Note: the PDK is modified. The flow below ran on IHP SG13G2 with a modified .lib file, in which the cells' delays, pin capacitances and power were randomly rescaled. The results are therefore not those of the original IHP SG13G2. The other PDK files (.lef, .gds, wire RC) are unchanged.

==> src/rtl/fft_pkg.sv <==
// rtl/fft_pkg.sv - shared widths, lane vector types and round/saturate helper for the final FFT stage
package fft_pkg;

    localparam int DIN_DEF    = 15;
    localparam int ARRAY_DEF  = 16;
    localparam int DOUT_DEF   = 16;
    localparam int BLOCKS_DEF = 32;

    typedef logic [ARRAY_DEF-1:0][DIN_DEF-1:0]  din_vec_t;
    typedef logic [ARRAY_DEF-1:0][DOUT_DEF-1:0] dout_vec_t;

    typedef struct packed {
        logic [31:0] value;
        logic        clip;
    } sat_t;

    // Rounds half-up before the arithmetic shift, then clamps to a signed dout-bit range.
    function automatic sat_t sat_round(input logic signed [31:0] value, input int shift, input int dout);
        logic signed [31:0] r;
        logic signed [31:0] hi;
        logic signed [31:0] lo;
        sat_t               s;
        r  = (shift > 0) ? ((value + (32'sd1 <<< (shift - 1))) >>> shift) : value;
        hi = (32'sd1 <<< (dout - 1)) - 32'sd1;
        lo = -(32'sd1 <<< (dout - 1));
        s.clip  = (r > hi) || (r < lo);
        s.value = (r > hi) ? hi : ((r < lo) ? lo : r);
        return s;
    endfunction

endpackage

==> src/rtl/fft_stage_8_bf2_lane.sv <==
// rtl/fft_stage_8_bf2_lane.sv - one distance-1 lane pair: add/sub, then round, saturate and flag clipping
module fft_bf2_lane
    import fft_pkg::*;
#(
    parameter int DIN   = DIN_DEF,
    parameter int DOUT  = DOUT_DEF,
    parameter int SHIFT = 0
) (
    input  logic signed [DIN-1:0]  i_x0,
    input  logic signed [DIN-1:0]  i_x1,
    output logic signed [DIN:0]    o_y0,
    output logic signed [DIN:0]    o_y1,
    input  logic signed [DIN:0]    i_y0,
    input  logic signed [DIN:0]    i_y1,
    output logic signed [DOUT-1:0] o_r0,
    output logic signed [DOUT-1:0] o_r1,
    output logic                   o_clip
);

    sat_t w_s0;
    sat_t w_s1;
    logic w_unused;

    // Butterfly half feeds the S2 register; round/saturate half reads it back.
    assign o_y0 = {i_x0[DIN-1], i_x0} + {i_x1[DIN-1], i_x1};
    assign o_y1 = {i_x0[DIN-1], i_x0} - {i_x1[DIN-1], i_x1};

    assign w_s0   = sat_round(32'(i_y0), SHIFT, DOUT);
    assign w_s1   = sat_round(32'(i_y1), SHIFT, DOUT);
    assign o_r0   = w_s0.value[DOUT-1:0];
    assign o_r1   = w_s1.value[DOUT-1:0];
    assign o_clip = w_s0.clip | w_s1.clip;

    assign w_unused = ^{w_s0.value[31:DOUT], w_s1.value[31:DOUT]};

endmodule

==> src/rtl/fft_stage_8.sv <==
// rtl/fft_stage_8.sv - final radix-2 stage: 3-deep pipeline, frame tagging and sticky overflow
module fft_stage_8
    import fft_pkg::*;
#(
    parameter int DIN    = DIN_DEF,
    parameter int ARRAY  = ARRAY_DEF,
    parameter int DOUT   = DOUT_DEF,
    parameter int SHIFT  = 0,
    parameter int BLOCKS = BLOCKS_DEF
) (
    input  logic                        clk,
    input  logic                        rst,
    input  logic                        valid_in,
    input  logic [ARRAY-1:0][DIN-1:0]   din_re,
    input  logic [ARRAY-1:0][DIN-1:0]   din_im,
    input  logic                        ovf_clr,
    output logic                        valid_out,
    output logic [ARRAY-1:0][DOUT-1:0]  dout_re,
    output logic [ARRAY-1:0][DOUT-1:0]  dout_im,
    output logic                        frame_start,
    output logic                        frame_last,
    output logic                        ovf_sticky
);

    localparam int FW = $clog2(BLOCKS);

    logic [ARRAY-1:0][DIN-1:0]  r_s1_re, r_s1_im;
    logic [ARRAY-1:0][DIN:0]    r_s2_re, r_s2_im;
    logic [ARRAY-1:0][DOUT-1:0] r_s3_re, r_s3_im;
    logic                       r_v1, r_v2, r_v3;
    logic [FW-1:0]              r_fcnt;
    logic                       r_ovf;

    logic [ARRAY-1:0][DIN:0]    w_y_re, w_y_im;
    logic [ARRAY-1:0][DOUT-1:0] w_r_re, w_r_im;
    logic [ARRAY-1:0]           w_clip;

    for (genvar k = 0; k < ARRAY / 2; k++) begin : g_pair
        fft_bf2_lane #(.DIN(DIN), .DOUT(DOUT), .SHIFT(SHIFT)) u_re (
            .i_x0   (r_s1_re[2*k]),
            .i_x1   (r_s1_re[2*k+1]),
            .o_y0   (w_y_re[2*k]),
            .o_y1   (w_y_re[2*k+1]),
            .i_y0   (r_s2_re[2*k]),
            .i_y1   (r_s2_re[2*k+1]),
            .o_r0   (w_r_re[2*k]),
            .o_r1   (w_r_re[2*k+1]),
            .o_clip (w_clip[2*k])
        );
        fft_bf2_lane #(.DIN(DIN), .DOUT(DOUT), .SHIFT(SHIFT)) u_im (
            .i_x0   (r_s1_im[2*k]),
            .i_x1   (r_s1_im[2*k+1]),
            .o_y0   (w_y_im[2*k]),
            .o_y1   (w_y_im[2*k+1]),
            .i_y0   (r_s2_im[2*k]),
            .i_y1   (r_s2_im[2*k+1]),
            .o_r0   (w_r_im[2*k]),
            .o_r1   (w_r_im[2*k+1]),
            .o_clip (w_clip[2*k+1])
        );
    end

    always_ff @(posedge clk or posedge rst) begin
        if (rst) begin
            r_s1_re <= '0;
            r_s1_im <= '0;
            r_s2_re <= '0;
            r_s2_im <= '0;
            r_s3_re <= '0;
            r_s3_im <= '0;
            r_v1    <= 1'b0;
            r_v2    <= 1'b0;
            r_v3    <= 1'b0;
            r_fcnt  <= '0;
            r_ovf   <= 1'b0;
        end else begin
            r_v1 <= valid_in;
            r_v2 <= r_v1;
            r_v3 <= r_v2;
            // Data stages only move with their valid so idle cycles hold the last result.
            if (valid_in) begin
                r_s1_re <= din_re;
                r_s1_im <= din_im;
            end
            if (r_v1) begin
                r_s2_re <= w_y_re;
                r_s2_im <= w_y_im;
            end
            if (r_v2) begin
                r_s3_re <= w_r_re;
                r_s3_im <= w_r_im;
            end
            if (r_v3) begin
                r_fcnt <= r_fcnt + FW'(1);
            end
            // A new clip outranks a coincident clear.
            if (r_v2 && (|w_clip)) begin
                r_ovf <= 1'b1;
            end else if (ovf_clr) begin
                r_ovf <= 1'b0;
            end
        end
    end

    assign valid_out   = r_v3;
    assign dout_re     = r_s3_re;
    assign dout_im     = r_s3_im;
    assign frame_start = r_v3 && (r_fcnt == '0);
    assign frame_last  = r_v3 && (r_fcnt == FW'(BLOCKS - 1));
    assign ovf_sticky  = r_ovf;

endmodule

==> config.mk <==
export PLATFORM = ihp-sg13g2
export DESIGN_NAME = fft_stage_8
export DESIGN_NICKNAME = d
export VERILOG_FILES = /design/src/rtl/fft_pkg.sv /design/src/rtl/fft_stage_8_bf2_lane.sv /design/src/rtl/fft_stage_8.sv
export SDC_FILE = /design/constraint.sdc
export NUM_CORES = 2
export LEC_CHECK = 0
export BUFFER_PORTS_ARGS = -buffer_cell sg13g2_buf_2
export CAP_MARGIN = 20
export CORE_ASPECT_RATIO = 0.8
export CORE_UTILIZATION = 58
export CTS_CLUSTER_SIZE = 4
export DETAILED_ROUTE_END_ITERATION = 10
export GPL_TIMING_DRIVEN = 0
export LIB_FILES = /design/modified/sg13g2_stdcell_typ_1p20V_25C.lib
export PLACE_DENSITY = 0.9
export SLEW_MARGIN = 10
export SYNTH_ARGS = -nofsm -noshare
export SYNTH_HDL_FRONTEND = slang
export SYNTH_SLANG_ARGS = --single-unit
export TNS_END_PERCENT = 100
==> constraint.sdc <==
create_clock -name clk -period 48.8 [get_ports clk]
set_input_delay 9.76 -clock clk [delete_from_list [all_inputs] [get_ports clk]]
set_output_delay 9.76 -clock clk [all_outputs]
set_load 0.005 [all_outputs]
==> ihp-sg13g2_excerpts/config.mk <==
# Excerpt of ihp-sg13g2/config.mk
# The design's config.mk overrides what is set with ?=.
export DONT_USE_CELLS += \
sg13g2_lgcp_1 \
sg13g2_sighold \
sg13g2_slgcp_1 \
sg13g2_dfrbp_2
export MIN_ROUTING_LAYER    ?= Metal2
export MAX_ROUTING_LAYER    ?= Metal5
==> ihp-sg13g2_excerpts/tech.lef <==
# Excerpt of ihp-sg13g2/lef/sg13g2_tech.lef
LAYER Metal1
  TYPE ROUTING ;
  DIRECTION HORIZONTAL ;
  PITCH 0.42 ;
  WIDTH 0.16 ;
END Metal1
LAYER Metal2
  TYPE ROUTING ;
  DIRECTION VERTICAL ;
  PITCH 0.48 ;
  WIDTH 0.20 ;
END Metal2
LAYER Metal3
  TYPE ROUTING ;
  DIRECTION HORIZONTAL ;
  PITCH 0.42 ;
  WIDTH 0.20 ;
END Metal3
LAYER Metal4
  TYPE ROUTING ;
  DIRECTION VERTICAL ;
  PITCH 0.48 ;
  WIDTH 0.20 ;
END Metal4
LAYER Metal5
  TYPE ROUTING ;
  DIRECTION HORIZONTAL ;
  PITCH 0.42 ;
  WIDTH 0.20 ;
END Metal5
# Excerpt of ihp-sg13g2/lef/sg13g2_stdcell.lef
SITE CoreSite
  CLASS CORE ;
  SIZE 0.48 BY 3.78 ;
END CoreSite
==> ihp-sg13g2_excerpts/setRC.tcl <==
# Excerpt of ihp-sg13g2/setRC.tcl
# Resistance in kohm and capacitance in pF, per um of wire. Final timing uses extracted values instead.
set_layer_rc -layer Metal2 -resistance 2.53519E-03 -capacitance 1.69121E-04
set_layer_rc -layer Metal3 -resistance 1.54329E-03 -capacitance 1.82832E-04
set_layer_rc -layer Metal4 -resistance 6.31424E-04 -capacitance 1.66454E-04
set_layer_rc -layer Metal5 -resistance 6.84051E-04 -capacitance 8.57431E-05
set_wire_rc -signal -resistance 2.07259E-03 -capacitance 1.73072E-04
set_wire_rc -clock -resistance 2.48603E-03 -capacitance 1.44812E-04
==> ihp-sg13g2_excerpts/modified/cells.lib <==
/* Modified .lib (not the original IHP SG13G2 values) */
/* Excerpt of the modified library that the flow read. It holds, for a selection of cell families,
   the type with the most total area after synthesis. It also covers part of the worst setup path
   after layout. Delay tables are given for some arcs of that path, cut to the rows and columns near
   its slews and loads. Further tables are examples, with their first few index points only.
   Everything else is left out. */
/* /design/modified/sg13g2_stdcell_typ_1p20V_25C.lib (modified) */
library (sg13g2_stdcell_typ_1p20V_25C) {
  delay_model : table_lookup;
  capacitive_load_unit (1,pf);
  leakage_power_unit : "1pW";
  time_unit : "1ns";
  voltage_unit : "1V";
  input_threshold_pct_fall : 50;
  input_threshold_pct_rise : 50;
  nom_voltage : 1.2;
  output_threshold_pct_fall : 50;
  output_threshold_pct_rise : 50;
  slew_lower_threshold_pct_fall : 20;
  slew_lower_threshold_pct_rise : 20;
  slew_upper_threshold_pct_fall : 80;
  slew_upper_threshold_pct_rise : 80;
  power_lut_template (POWER_7x7ds1) {
    variable_1 : input_transition_time;
    variable_2 : total_output_net_capacitance;
  }
  lu_table_template (TIMING_DELAY_7x7ds1) {
    variable_1 : input_net_transition;
    variable_2 : total_output_net_capacitance;
  }
  power_lut_template (passive_POWER_7x1ds1) {
    variable_1 : input_transition_time;
  }
  cell (sg13g2_a21oi_1) {
    area : 9.072;
    cell_leakage_power : 211.782;
    pin (Y) {
      direction : "output";
      function : "!((A1*A2)+B1)";
      max_capacitance : 0.3;
      timing () {
        related_pin : "A1";
        timing_sense : negative_unate;
        timing_type : combinational;
        cell_rise (TIMING_DELAY_7x7ds1) {
          index_1 ("0.0186, 0.0966");
          index_2 ("0.001, 0.0234");
          values ( \
            "0.0431574, 0.164407", \
            "0.066836, 0.194269" \
          );
        }
      }
    }
    pin (A1) {
      direction : "input";
      capacitance : 0.00346601;
    }
    pin (A2) {
      direction : "input";
      capacitance : 0.00350691;
    }
    pin (B1) {
      direction : "input";
      capacitance : 0.00331003;
    }
  }
  cell (sg13g2_and2_1) {
    area : 9.072;
    cell_leakage_power : 169.26;
    pin (X) {
      direction : "output";
      function : "(A*B)";
      max_capacitance : 0.3;
      timing () {
        related_pin : "A";
        timing_sense : positive_unate;
        timing_type : combinational;
        cell_rise (TIMING_DELAY_7x7ds1) {
          index_1 ("0.0186, 0.0966, 0.174");
          index_2 ("0.001, 0.0234");
          values ( \
            "0.0676235, 0.137784", \
            "0.100457, 0.17161", \
            "0.122003, 0.193999" \
          );
        }
      }
    }
    pin (A) {
      direction : "input";
      capacitance : 0.00302565;
    }
    pin (B) {
      direction : "input";
      capacitance : 0.00301798;
    }
  }
  cell (sg13g2_buf_1) {
    area : 7.2576;
    cell_leakage_power : 118.039;
    pin (X) {
      direction : "output";
      function : "A";
      max_capacitance : 0.3;
      timing () {
        related_pin : "A";
        timing_sense : positive_unate;
        timing_type : combinational;
        cell_rise (TIMING_DELAY_7x7ds1) {
          index_1 ("0.0186, 0.0966, 0.174, 0.3294, 0.6408, 1.263, 2.5074");
          index_2 ("0.0234, 0.039, 0.0648, 0.108, 0.18, 0.3");
          values ( \
            "0.119928, 0.165247, 0.240052, 0.365008, 0.573267, 0.920056", \
            "0.155197, 0.20059, 0.275278, 0.400425, 0.608583, 0.955708", \
            "0.17761, 0.222917, 0.29773, 0.42271, 0.631183, 0.977879", \
            "0.210812, 0.256033, 0.330509, 0.455342, 0.663614, 1.01063", \
            "0.258968, 0.303802, 0.378182, 0.502552, 0.71069, 1.05727", \
            "0.327779, 0.372531, 0.446318, 0.570856, 0.777913, 1.12376", \
            "0.422934, 0.471619, 0.546338, 0.671237, 0.879585, 1.22574" \
          );
        }
      }
    }
    pin (A) {
      direction : "input";
      capacitance : 0.0028066;
    }
  }
  cell (sg13g2_buf_2) {
    area : 9.072;
    pin (X) {
      direction : "output";
      function : "A";
      max_capacitance : 0.6;
      timing () {
        related_pin : "A";
        timing_sense : positive_unate;
        timing_type : combinational;
        cell_rise (TIMING_DELAY_7x7ds1) {
          index_1 ("0.0186, 0.0966");
          index_2 ("0.001, 0.0468");
          values ( \
            "0.058311, 0.13125", \
            "0.0972487, 0.171312" \
          );
        }
      }
    }
    pin (A) {
      direction : "input";
      capacitance : 0.00324788;
    }
  }
  cell (sg13g2_dfrbpq_1) {
    area : 48.9888;
    cell_leakage_power : 1056.77;
    pin (Q) {
      direction : "output";
      function : "IQ";
      max_capacitance : 0.3;
      timing () {
        related_pin : "CLK";
        timing_sense : non_unate;
        timing_type : rising_edge;
        cell_rise (TIMING_DELAY_7x7ds1) {
          index_1 ("0.0186, 0.0966");
          index_2 ("0.001, 0.0234");
          values ( \
            "0.234468, 0.332334", \
            "0.290824, 0.389553" \
          );
        }
      }
    }
    pin (CLK) {
      direction : "input";
      capacitance : 0.00279738;
      internal_power () {
        rise_power (passive_POWER_7x1ds1) {
          index_1 ("0.0186, 0.0966");
          values ( \
            "0.00673855, 0.0065029" \
          );
        }
      }
    }
    pin (D) {
      direction : "input";
      capacitance : 0.00143382;
    }
    pin (RESET_B) {
      direction : "input";
      capacitance : 0.00513753;
    }
    ff (IQ,IQN) {
      clear : "RESET_B'";
      clocked_on : "CLK";
      next_state : "D";
    }
  }
  cell (sg13g2_inv_1) {
    area : 5.4432;
    cell_leakage_power : 94.5048;
    pin (Y) {
      direction : "output";
      function : "!(A)";
      max_capacitance : 0.3;
      timing () {
        related_pin : "A";
        timing_sense : negative_unate;
        timing_type : combinational;
        cell_rise (TIMING_DELAY_7x7ds1) {
          index_1 ("0.0186, 0.0966, 0.174");
          index_2 ("0.001, 0.0234");
          values ( \
            "0.0255002, 0.105272", \
            "0.0493934, 0.15795", \
            "0.0613295, 0.199677" \
          );
        }
      }
    }
    pin (A) {
      direction : "input";
      capacitance : 0.00237998;
    }
  }
  cell (sg13g2_mux2_1) {
    area : 18.144;
    cell_leakage_power : 258.656;
    pin (X) {
      direction : "output";
      function : "(!S*A0)+(S*A1)";
      max_capacitance : 0.3;
      timing () {
        related_pin : "A0";
        timing_sense : positive_unate;
        timing_type : combinational;
        cell_rise (TIMING_DELAY_7x7ds1) {
          index_1 ("0.0186, 0.0966");
          index_2 ("0.001, 0.0234, 0.039");
          values ( \
            "0.0902045, 0.170837, 0.221519", \
            "0.130753, 0.211765, 0.262558" \
          );
        }
      }
      internal_power () {
        related_pin : "S";
        rise_power (POWER_7x7ds1) {
          index_1 ("0.0186, 0.0966");
          index_2 ("0.001, 0.0234");
          values ( \
            "0.0084414, 0.00879535", \
            "0.00835645, 0.00869246" \
          );
        }
      }
    }
    pin (A0) {
      direction : "input";
      capacitance : 0.00339227;
    }
    pin (A1) {
      direction : "input";
      capacitance : 0.00351922;
    }
    pin (S) {
      direction : "input";
      capacitance : 0.00616138;
    }
  }
  cell (sg13g2_nand2_1) {
    area : 7.2576;
    cell_leakage_power : 150.304;
    pin (Y) {
      direction : "output";
      function : "!(A*B)";
      max_capacitance : 0.3;
      timing () {
        related_pin : "A";
        timing_sense : negative_unate;
        timing_type : combinational;
        cell_rise (TIMING_DELAY_7x7ds1) {
          index_1 ("0.0186, 0.0966, 0.174");
          index_2 ("0.001, 0.0234, 0.039");
          values ( \
            "0.0352129, 0.134633, 0.201649", \
            "0.0677437, 0.200745, 0.270151", \
            "0.0839779, 0.253127, 0.330823" \
          );
        }
      }
    }
    pin (A) {
      direction : "input";
      capacitance : 0.00242418;
    }
    pin (B) {
      direction : "input";
      capacitance : 0.00250162;
    }
  }
  cell (sg13g2_nor2_1) {
    area : 7.2576;
    cell_leakage_power : 144.287;
    pin (Y) {
      direction : "output";
      function : "!(A+B)";
      max_capacitance : 0.3;
      timing () {
        related_pin : "A";
        timing_sense : negative_unate;
        timing_type : combinational;
        cell_rise (TIMING_DELAY_7x7ds1) {
          index_1 ("0.0186, 0.0966, 0.174");
          index_2 ("0.001, 0.0234, 0.039");
          values ( \
            "0.0654387, 0.269751, 0.409806", \
            "0.102353, 0.318302, 0.458829", \
            "0.12241, 0.360666, 0.502985" \
          );
        }
      }
    }
    pin (A) {
      direction : "input";
      capacitance : 0.00386166;
    }
    pin (B) {
      direction : "input";
      capacitance : 0.00370721;
    }
  }
  cell (sg13g2_o21ai_1) {
    area : 9.072;
    cell_leakage_power : 192.493;
    pin (Y) {
      direction : "output";
      function : "!((A1+A2)*B1)";
      max_capacitance : 0.3;
      timing () {
        related_pin : "A1";
        timing_sense : negative_unate;
        timing_type : combinational;
        cell_fall (TIMING_DELAY_7x7ds1) {
          index_1 ("0.3294, 0.6408, 1.263");
          index_2 ("0.001, 0.0234");
          values ( \
            "0.129305, 0.295277", \
            "0.159607, 0.381011", \
            "0.193415, 0.502432" \
          );
        }
      }
    }
    pin (A1) {
      direction : "input";
      capacitance : 0.00404586;
    }
    pin (A2) {
      direction : "input";
      capacitance : 0.00400872;
    }
    pin (B1) {
      direction : "input";
      capacitance : 0.00385156;
    }
  }
  cell (sg13g2_or2_1) {
    area : 9.072;
    cell_leakage_power : 152.81;
    pin (X) {
      direction : "output";
      function : "(A+B)";
      max_capacitance : 0.3;
      timing () {
        related_pin : "A";
        timing_sense : positive_unate;
        timing_type : combinational;
        cell_rise (TIMING_DELAY_7x7ds1) {
          index_1 ("0.0186, 0.0966");
          index_2 ("0.001, 0.0234");
          values ( \
            "0.0856774, 0.185958", \
            "0.142166, 0.243243" \
          );
        }
      }
    }
    pin (A) {
      direction : "input";
      capacitance : 0.00204906;
    }
    pin (B) {
      direction : "input";
      capacitance : 0.00190661;
    }
  }
  cell (sg13g2_tielo) {
    area : 7.2576;
    cell_leakage_power : 60.1619;
    pin (L_LO) {
      direction : "output";
      function : "0";
    }
  }
  cell (sg13g2_xnor2_1) {
    area : 14.5152;
    cell_leakage_power : 206.453;
    pin (Y) {
      direction : "output";
      function : "!(A^B)";
      max_capacitance : 0.3;
      timing () {
        related_pin : "A";
        timing_sense : non_unate;
        timing_type : combinational;
        cell_rise (TIMING_DELAY_7x7ds1) {
          index_1 ("0.0186, 0.0966");
          index_2 ("0.001, 0.0234, 0.039");
          values ( \
            "0.0777864, 0.266573, 0.395176", \
            "0.117171, 0.312574, 0.441697" \
          );
        }
      }
      internal_power () {
        related_pin : "B";
        rise_power (POWER_7x7ds1) {
          index_1 ("0.0186, 0.0966, 0.174");
          index_2 ("0.001, 0.0234");
          values ( \
            "0.00731829, 0.00728787", \
            "0.00700807, 0.00715311", \
            "0.00701321, 0.00716594" \
          );
        }
      }
    }
    pin (A) {
      direction : "input";
      capacitance : 0.00719589;
    }
    pin (B) {
      direction : "input";
      capacitance : 0.00651304;
    }
  }
}
# results with the modified .lib
# Yosys cells after proc, flatten, opt, wreduce, memory -nomap -nowiden
# Cells that the tools add are included.
dict set report totals {
  inputBits 484
  out_inout_bits 516
  word_cells 319
  regBits 1513
}
dict set report op_classes {
  add_sub_neg 33
  order_cmp 64
  n_eq_ne 1
  reduce_logical 38
  muxes 66
  bitwise 16
}
# operator n
set ops {}
lappend ops {{$mux W16} 64}
lappend ops {{$gt A16 B16 Y1 const B} 32}
lappend ops {{$lt A16 B16 Y1 const B} 32}
lappend ops {{$add A15 B15 Y16} 16}
lappend ops {{$sub A15 B15 Y16} 16}
lappend ops {{$logic_or A1 B1 Y1} 32}
lappend ops {{$or A1 B1 Y1} 16}
lappend ops {{$reduce_or A16 Y1} 1}
lappend ops {{$add A5 B1 Y5 const B} 1}
lappend ops {{$eq A5 B5 Y1 const B} 1}
lappend ops {{$logic_not A5 Y1} 1}
lappend ops {{$logic_and A1 B1 Y1} 3}
lappend ops {{$mux W1} 2}
lappend ops {{$reduce_bool A2 Y1} 1}

# Depth between registers and ports, before layout
dict set report depth {
  ltp_word 6
  depth_mapped 17
  depth_no_buf 12
}

# Hierarchy
# A second synthesis with hierarchy kept.
dict set report hier_totals {
  hier_cells 6941
  hier_area_um2 139503.2
}
# module cells_each area_per_inst_um2 seq_area_each_um2 instances
set by_module_without_submodules {}
lappend by_module_without_submodules {fft_stage_8 3213 103306.5 74120.1 1}
lappend by_module_without_submodules {fft_bf2_lane 233 2262.3 0.0 16}

# Least setup slack after synthesis
# Ideal clock, no wire load.
dict set report synth_timing {
  path_type {reg-to-output}
  start {register r_v3, in the netlist valid_out}
  end {output port frame_last}
  required_ps 39040
  path_buffers 1
  t_arrival_ps 1009
  path_stages_with_launch 5
  setup_slack_ps 38031
  cell_sequence {dfrbpq_1 -> buf_1 -> nand4_1 -> nor2_1 -> and2_1}
}
dict set report synth_between {
  elab_chain_len 1
}
# item line_no
set synth_rtl {}
lappend synth_rtl {{start: declaration} fft_stage_8.sv:30} ;# logic r_v1, r_v2, r_v3;
lappend synth_rtl {{start signal: assignment} fft_stage_8.sv:79} ;# r_v3 <= r_v2;
lappend synth_rtl {{$logic_and A1 B1 Y1} fft_stage_8.sv:109} ;# assign frame_last = r_v3 && (r_fcnt == FW'(BLOCKS - 1));
lappend synth_rtl {{end: declaration} fft_stage_8.sv:21} ;# output logic frame_last,
# Every way passes these cells.

# Worst setup path in the final report
dict set report layout_timing {
  start {input port valid_in}
  end {register r_s1_im[179] (netlist bit)}
}
# item line_no
set layout_lines {}
lappend layout_lines {{start: declaration} fft_stage_8.sv:13} ;# input logic valid_in,
lappend layout_lines {{end signal: assignment} fft_stage_8.sv:83} ;# r_s1_im <= din_im;
lappend layout_lines {{end: declaration} fft_stage_8.sv:27} ;# logic [ARRAY-1:0][DIN-1:0] r_s1_re, r_s1_im;
# No word-level cell between the ends.

# Cells and area after synthesis, for the excerpt's cell types
# lib_cell n area_um2
set synth_cell_usage {}
lappend synth_cell_usage {dfrbpq_1 1480 72503.4}
lappend synth_cell_usage {mux2_1 991 17980.7}
lappend synth_cell_usage {xnor2_1 379 5501.3}
lappend synth_cell_usage {buf_1 695 5044.0}
lappend synth_cell_usage {o21ai_1 502 4554.1}
lappend synth_cell_usage {nand2_1 616 4470.7}
lappend synth_cell_usage {a21oi_1 481 4363.6}
lappend synth_cell_usage {nor2_1 569 4129.6}
lappend synth_cell_usage {inv_1 216 1175.7}
lappend synth_cell_usage {and2_1 91 825.6}
lappend synth_cell_usage {or2_1 79 716.7}
lappend synth_cell_usage {buf_2 53 480.8}
lappend synth_cell_usage {tielo 1 7.3}
lappend synth_cell_usage {{other types (27)} 1198 14134.2}
lappend synth_cell_usage {{all cells} 7351 135887.7}

# Slew, load and delay along the final worst setup path
# Loads are pin plus wire capacitance. Wire resistance can move a delay away from a plain table lookup.
dict set report layout_launch {
  path_type {input-to-reg}
  input_arrival_ns 9.7600
}
# lib_cell arc edges input_wire_delay_ns in_slew_ns load_cap_pF cell_delay_ns
set layout_arcs {}
lappend layout_arcs {buf_2 {A -> X} {rise -> rise} 0.0007 0.0014 0.0090 0.0624}
lappend layout_arcs {buf_1 {A -> X} {rise -> rise} 0.0001 0.0299 0.0589 0.2266}
lappend layout_arcs {buf_1 {A -> X} {rise -> rise} 0.0009 0.2537 0.0565 0.2896}
lappend layout_arcs {buf_1 {A -> X} {rise -> rise} 0.0005 0.2444 0.1659 0.5890}
lappend layout_arcs {buf_1 {A -> X} {rise -> rise} 0.0009 0.7031 0.0374 0.3054}
lappend layout_arcs {buf_1 {A -> X} {rise -> rise} 0.0002 0.1677 0.0875 0.3603}
lappend layout_arcs {buf_1 {A -> X} {rise -> rise} 0.0016 0.3733 0.0510 0.2961}
lappend layout_arcs {buf_1 {A -> X} {rise -> rise} 0.0006 0.2221 0.1432 0.5302}
lappend layout_arcs {o21ai_1 {A1 -> Y} {rise -> fall} 0.0081 0.6069 0.0087 0.2300}
dict set report layout_path_end {
  t_arrival_ns 12.6632
  required_ns 49.0445
  setup_slack_ns 36.3812
}

# results with the modified .lib
==> impl_metrics.ini <==
[critical_path]
critPathLaunchType = primary input
cp_data_arrival_time_ns = 12.66
critPathMaxFanout = 8
cp.required_ns = 49.04
crit_type = in2reg
end_kind = flip-flop

[floorplanning]
core-area_mm2 = 0.233
die_w_um = 576
tap_cells = 0
dieArea_mm2 = 0.270
initial_core_util_pct = 58.3
boundaryPins = 1000
rows = 114
die_y_um = 468

[clock_network]
cts-hold-fix-buffers = 0
cts_sinks = 1480
cts_made_buffers = 451
cts-root-buf = buf_16
clock_latency_ns = 0.51
clk_path_buf_depth = 4
cts_setup_buffers = 0
path_clk_slew_ns = 0.02
h-tree-depth = 6
cts_tree = done
cts_repair_resize_count = 0

[place]
placedCellCount = 8865
placed_cell_area_mm2 = 0.149
place_ws_ns = 35.80
hpwl_um = 292000
place.gp.congestion = 0.608
portBuffers = 997

[routing]
remaining_drc_errors = 0
ant_nets = 0
drt_iter0_drc = 6852
via_per_inst = 7.40
wl_per_cell_um = 45.0
first_pass_iters = 5
vias = 69100
wl_um = 420000

[pwr]
vdd_ir_drop_max_mv = 0.351
power_leakage_nw = 7060
powerDensity_mw_per_mm2 = 21.2

[yosys]
ys_seq_area_share_pct = 53.4
synth_cell_types = 40
synth_area_per_cell_um2 = 18.5
netlist_area_mm2 = 0.136
synth-warning-count = 1
synthCells = 7351
ys_seq_elements = 1480
synth_nets = 7835

[outcome]
violations = fanout limit
status = finished with violations

[sta]
fanout_violations = 2
rsz0062_at_grt = false
finalSetupViolCount = 0
whs_ns = 0.311
maxSlewViolCount = 0
min_period_ns = 12.42
fmax_ghz = 0.0805
hold_violations = 0
skew_ns = 0.0168
period_share_pct = 25.4
slew_headroom_pct = 71.9
finalWorstSetupSlack_ns = 36.38
worstMarginPinSlew_ns = 0.705

[finish]
layout.cells.non_filler = 9334
drive_above_1_share_pct = 17.1
layout.nets = 9805
syn_to_final_growth_pct = 25.0
final_cell_area_mm2 = 0.170

[min_path]
hp-class = reg2reg

[grt]
grt_usage_pct = 19.3
antenna_found_initial = 6
grt_pass1_vias = 66100
globalRouteOverflowTotal = 0
grt_start_max_net_pins = 17
grt_pass1_wl_um = 590000

[flow_run]
maxCapViolations = 0
[critical path: stages]
cell     delay, ns
buf_2         0.06
buf_1         0.23
buf_1         0.29
buf_1         0.59
buf_1         0.31
buf_1         0.36
buf_1         0.30
buf_1         0.53
o21ai_1       0.23
[layout by cell type, fill, tap and decap left out, types with 94 or more instances in the layout]
cell type,instances
o21ai_1,502
a221oi_1,96
nor2_1,569
nand2_1,616
buf_1,1215
mux2_1,991
nand3_1,94
a21oi_1,481
nand2b_1,174
nor2b_1,144
buf_16,469
xor2_1,215
xnor2_1,379
nor3_1,97
inv_1,216
buf_2,1050
dfrbpq_1,1480
[per-layer routing]
| metal | track usage, % | wire length [um] | vias to the layer above | part of all wire, % |
|---|---|---|---|---|
| Metal1 | - | - | 29900 | - |
| Metal2 | 45.5 | 188000 | 33300 | 45 |
| Metal3 | 27.7 | 169000 | 5713 | 40 |
| Metal4 | 6.29 | 60500 | 267 | 14 |
| Metal5 | 0.155 | 2210 | - | 0.53 |
[cells by family (layout without fill, tap and decap cells)]
family	Yosys count	after routing	synth area share, %
xor+xnor	594	594	6.34
mux	992	992	13.2
buf+inv	1014	2996	5.62
compound gates	1187	1187	8.54
other cells	1	2	0.00534
simple gates	2083	2083	12.9
flops	1480	1480	53.4
[synthesized netlist by cell type (all sizes together)]
library cell  instances  area [um^2]
and3                 15          191
nand3b               27          343
nor2                571         4150
nand4                66          719
dfrbpq             1480        72500
a21o                 58          737
o21ai               502         4550
nand2               616         4470
mux2                992        18000
a21oi               484         4410
nor2b               148         1360
xor2                215         3120
xnor2               379         5500
a221oi               96         1390
and4                  8          116
or2                  79          717
and2                 91          826
tielo                 1         7.26
nor4                 43          555
nor3                110         1090
nand2b              175         1590
inv                 224         1250
nand3                94          853
or3                  24          305
or4                  16          232
a22oi                47          510
buf                 790         6380
[cell type report]
cell class,count,area (um^2)
antenna,1,5.44
buffer,790,6380
clock buffer,465,21100
fill,8300,63100
inverter,224,1250
multi-input combinational,4856,55700
sequential,1480,72500
tie,1,7.26
timing repair buffer,1517,12800
[power by group]
part / internal [mW] / switching [mW]
clock network: 0.869 / 0.596
registers: 1.25 / 0.164
logic: 0.286 / 0.435
total: 2.40 / 1.19
[per-stage QoR]
step / TNS [ns] / util [%] / power, mW
6_report: 0 / 72.9 / 3.60
5_1_grt: 0 / 72.9 / 3.71
4_1_cts: 0 / 72.9 / 3.57
3_5_place_dp: 0 / 63.8 / 2.07
3_3_place_gp: -8243.95 / 62.2 / 2.21
2_1_floorplan: 0 / - / 1.90
[sequential cells by signal (all words and copies together), names as in the netlist]
signal and flops:
r_v1 1, r_s2_im 248, r_fcnt 5, r_v2 1, r_s1_im 240, r_s1_re 240, valid_out 1, dout_im 248
r_s2_re 248, dout_re 248
[final timing paths]
path / from / cells past startpoint / slack (ns) / to
worst max-delay path: valid_in / 9 / 36.38 / r_s1_im[179]$_DFFE_PP0P_
worst min-delay path: r_v2$_DFF_PP0_ / 0 / 0.31 / valid_out$_DFF_PP0_
worst max register to register: r_s1_re[150]$_DFFE_PP0P_ / 15 / 44.79 / r_s2_re[190]$_DFFE_PP0P_
worst min register to register: r_v2$_DFF_PP0_ / 0 / 0.31 / valid_out$_DFF_PP0_
max in group asynchronous: rst / 9 / 37.26 / r_s1_re[102]$_DFFE_PP0P_
min in group asynchronous: rst / 5 / 10.29 / r_s1_im[238]$_DFFE_PP0P_
(Power assumes the default switching activity.)
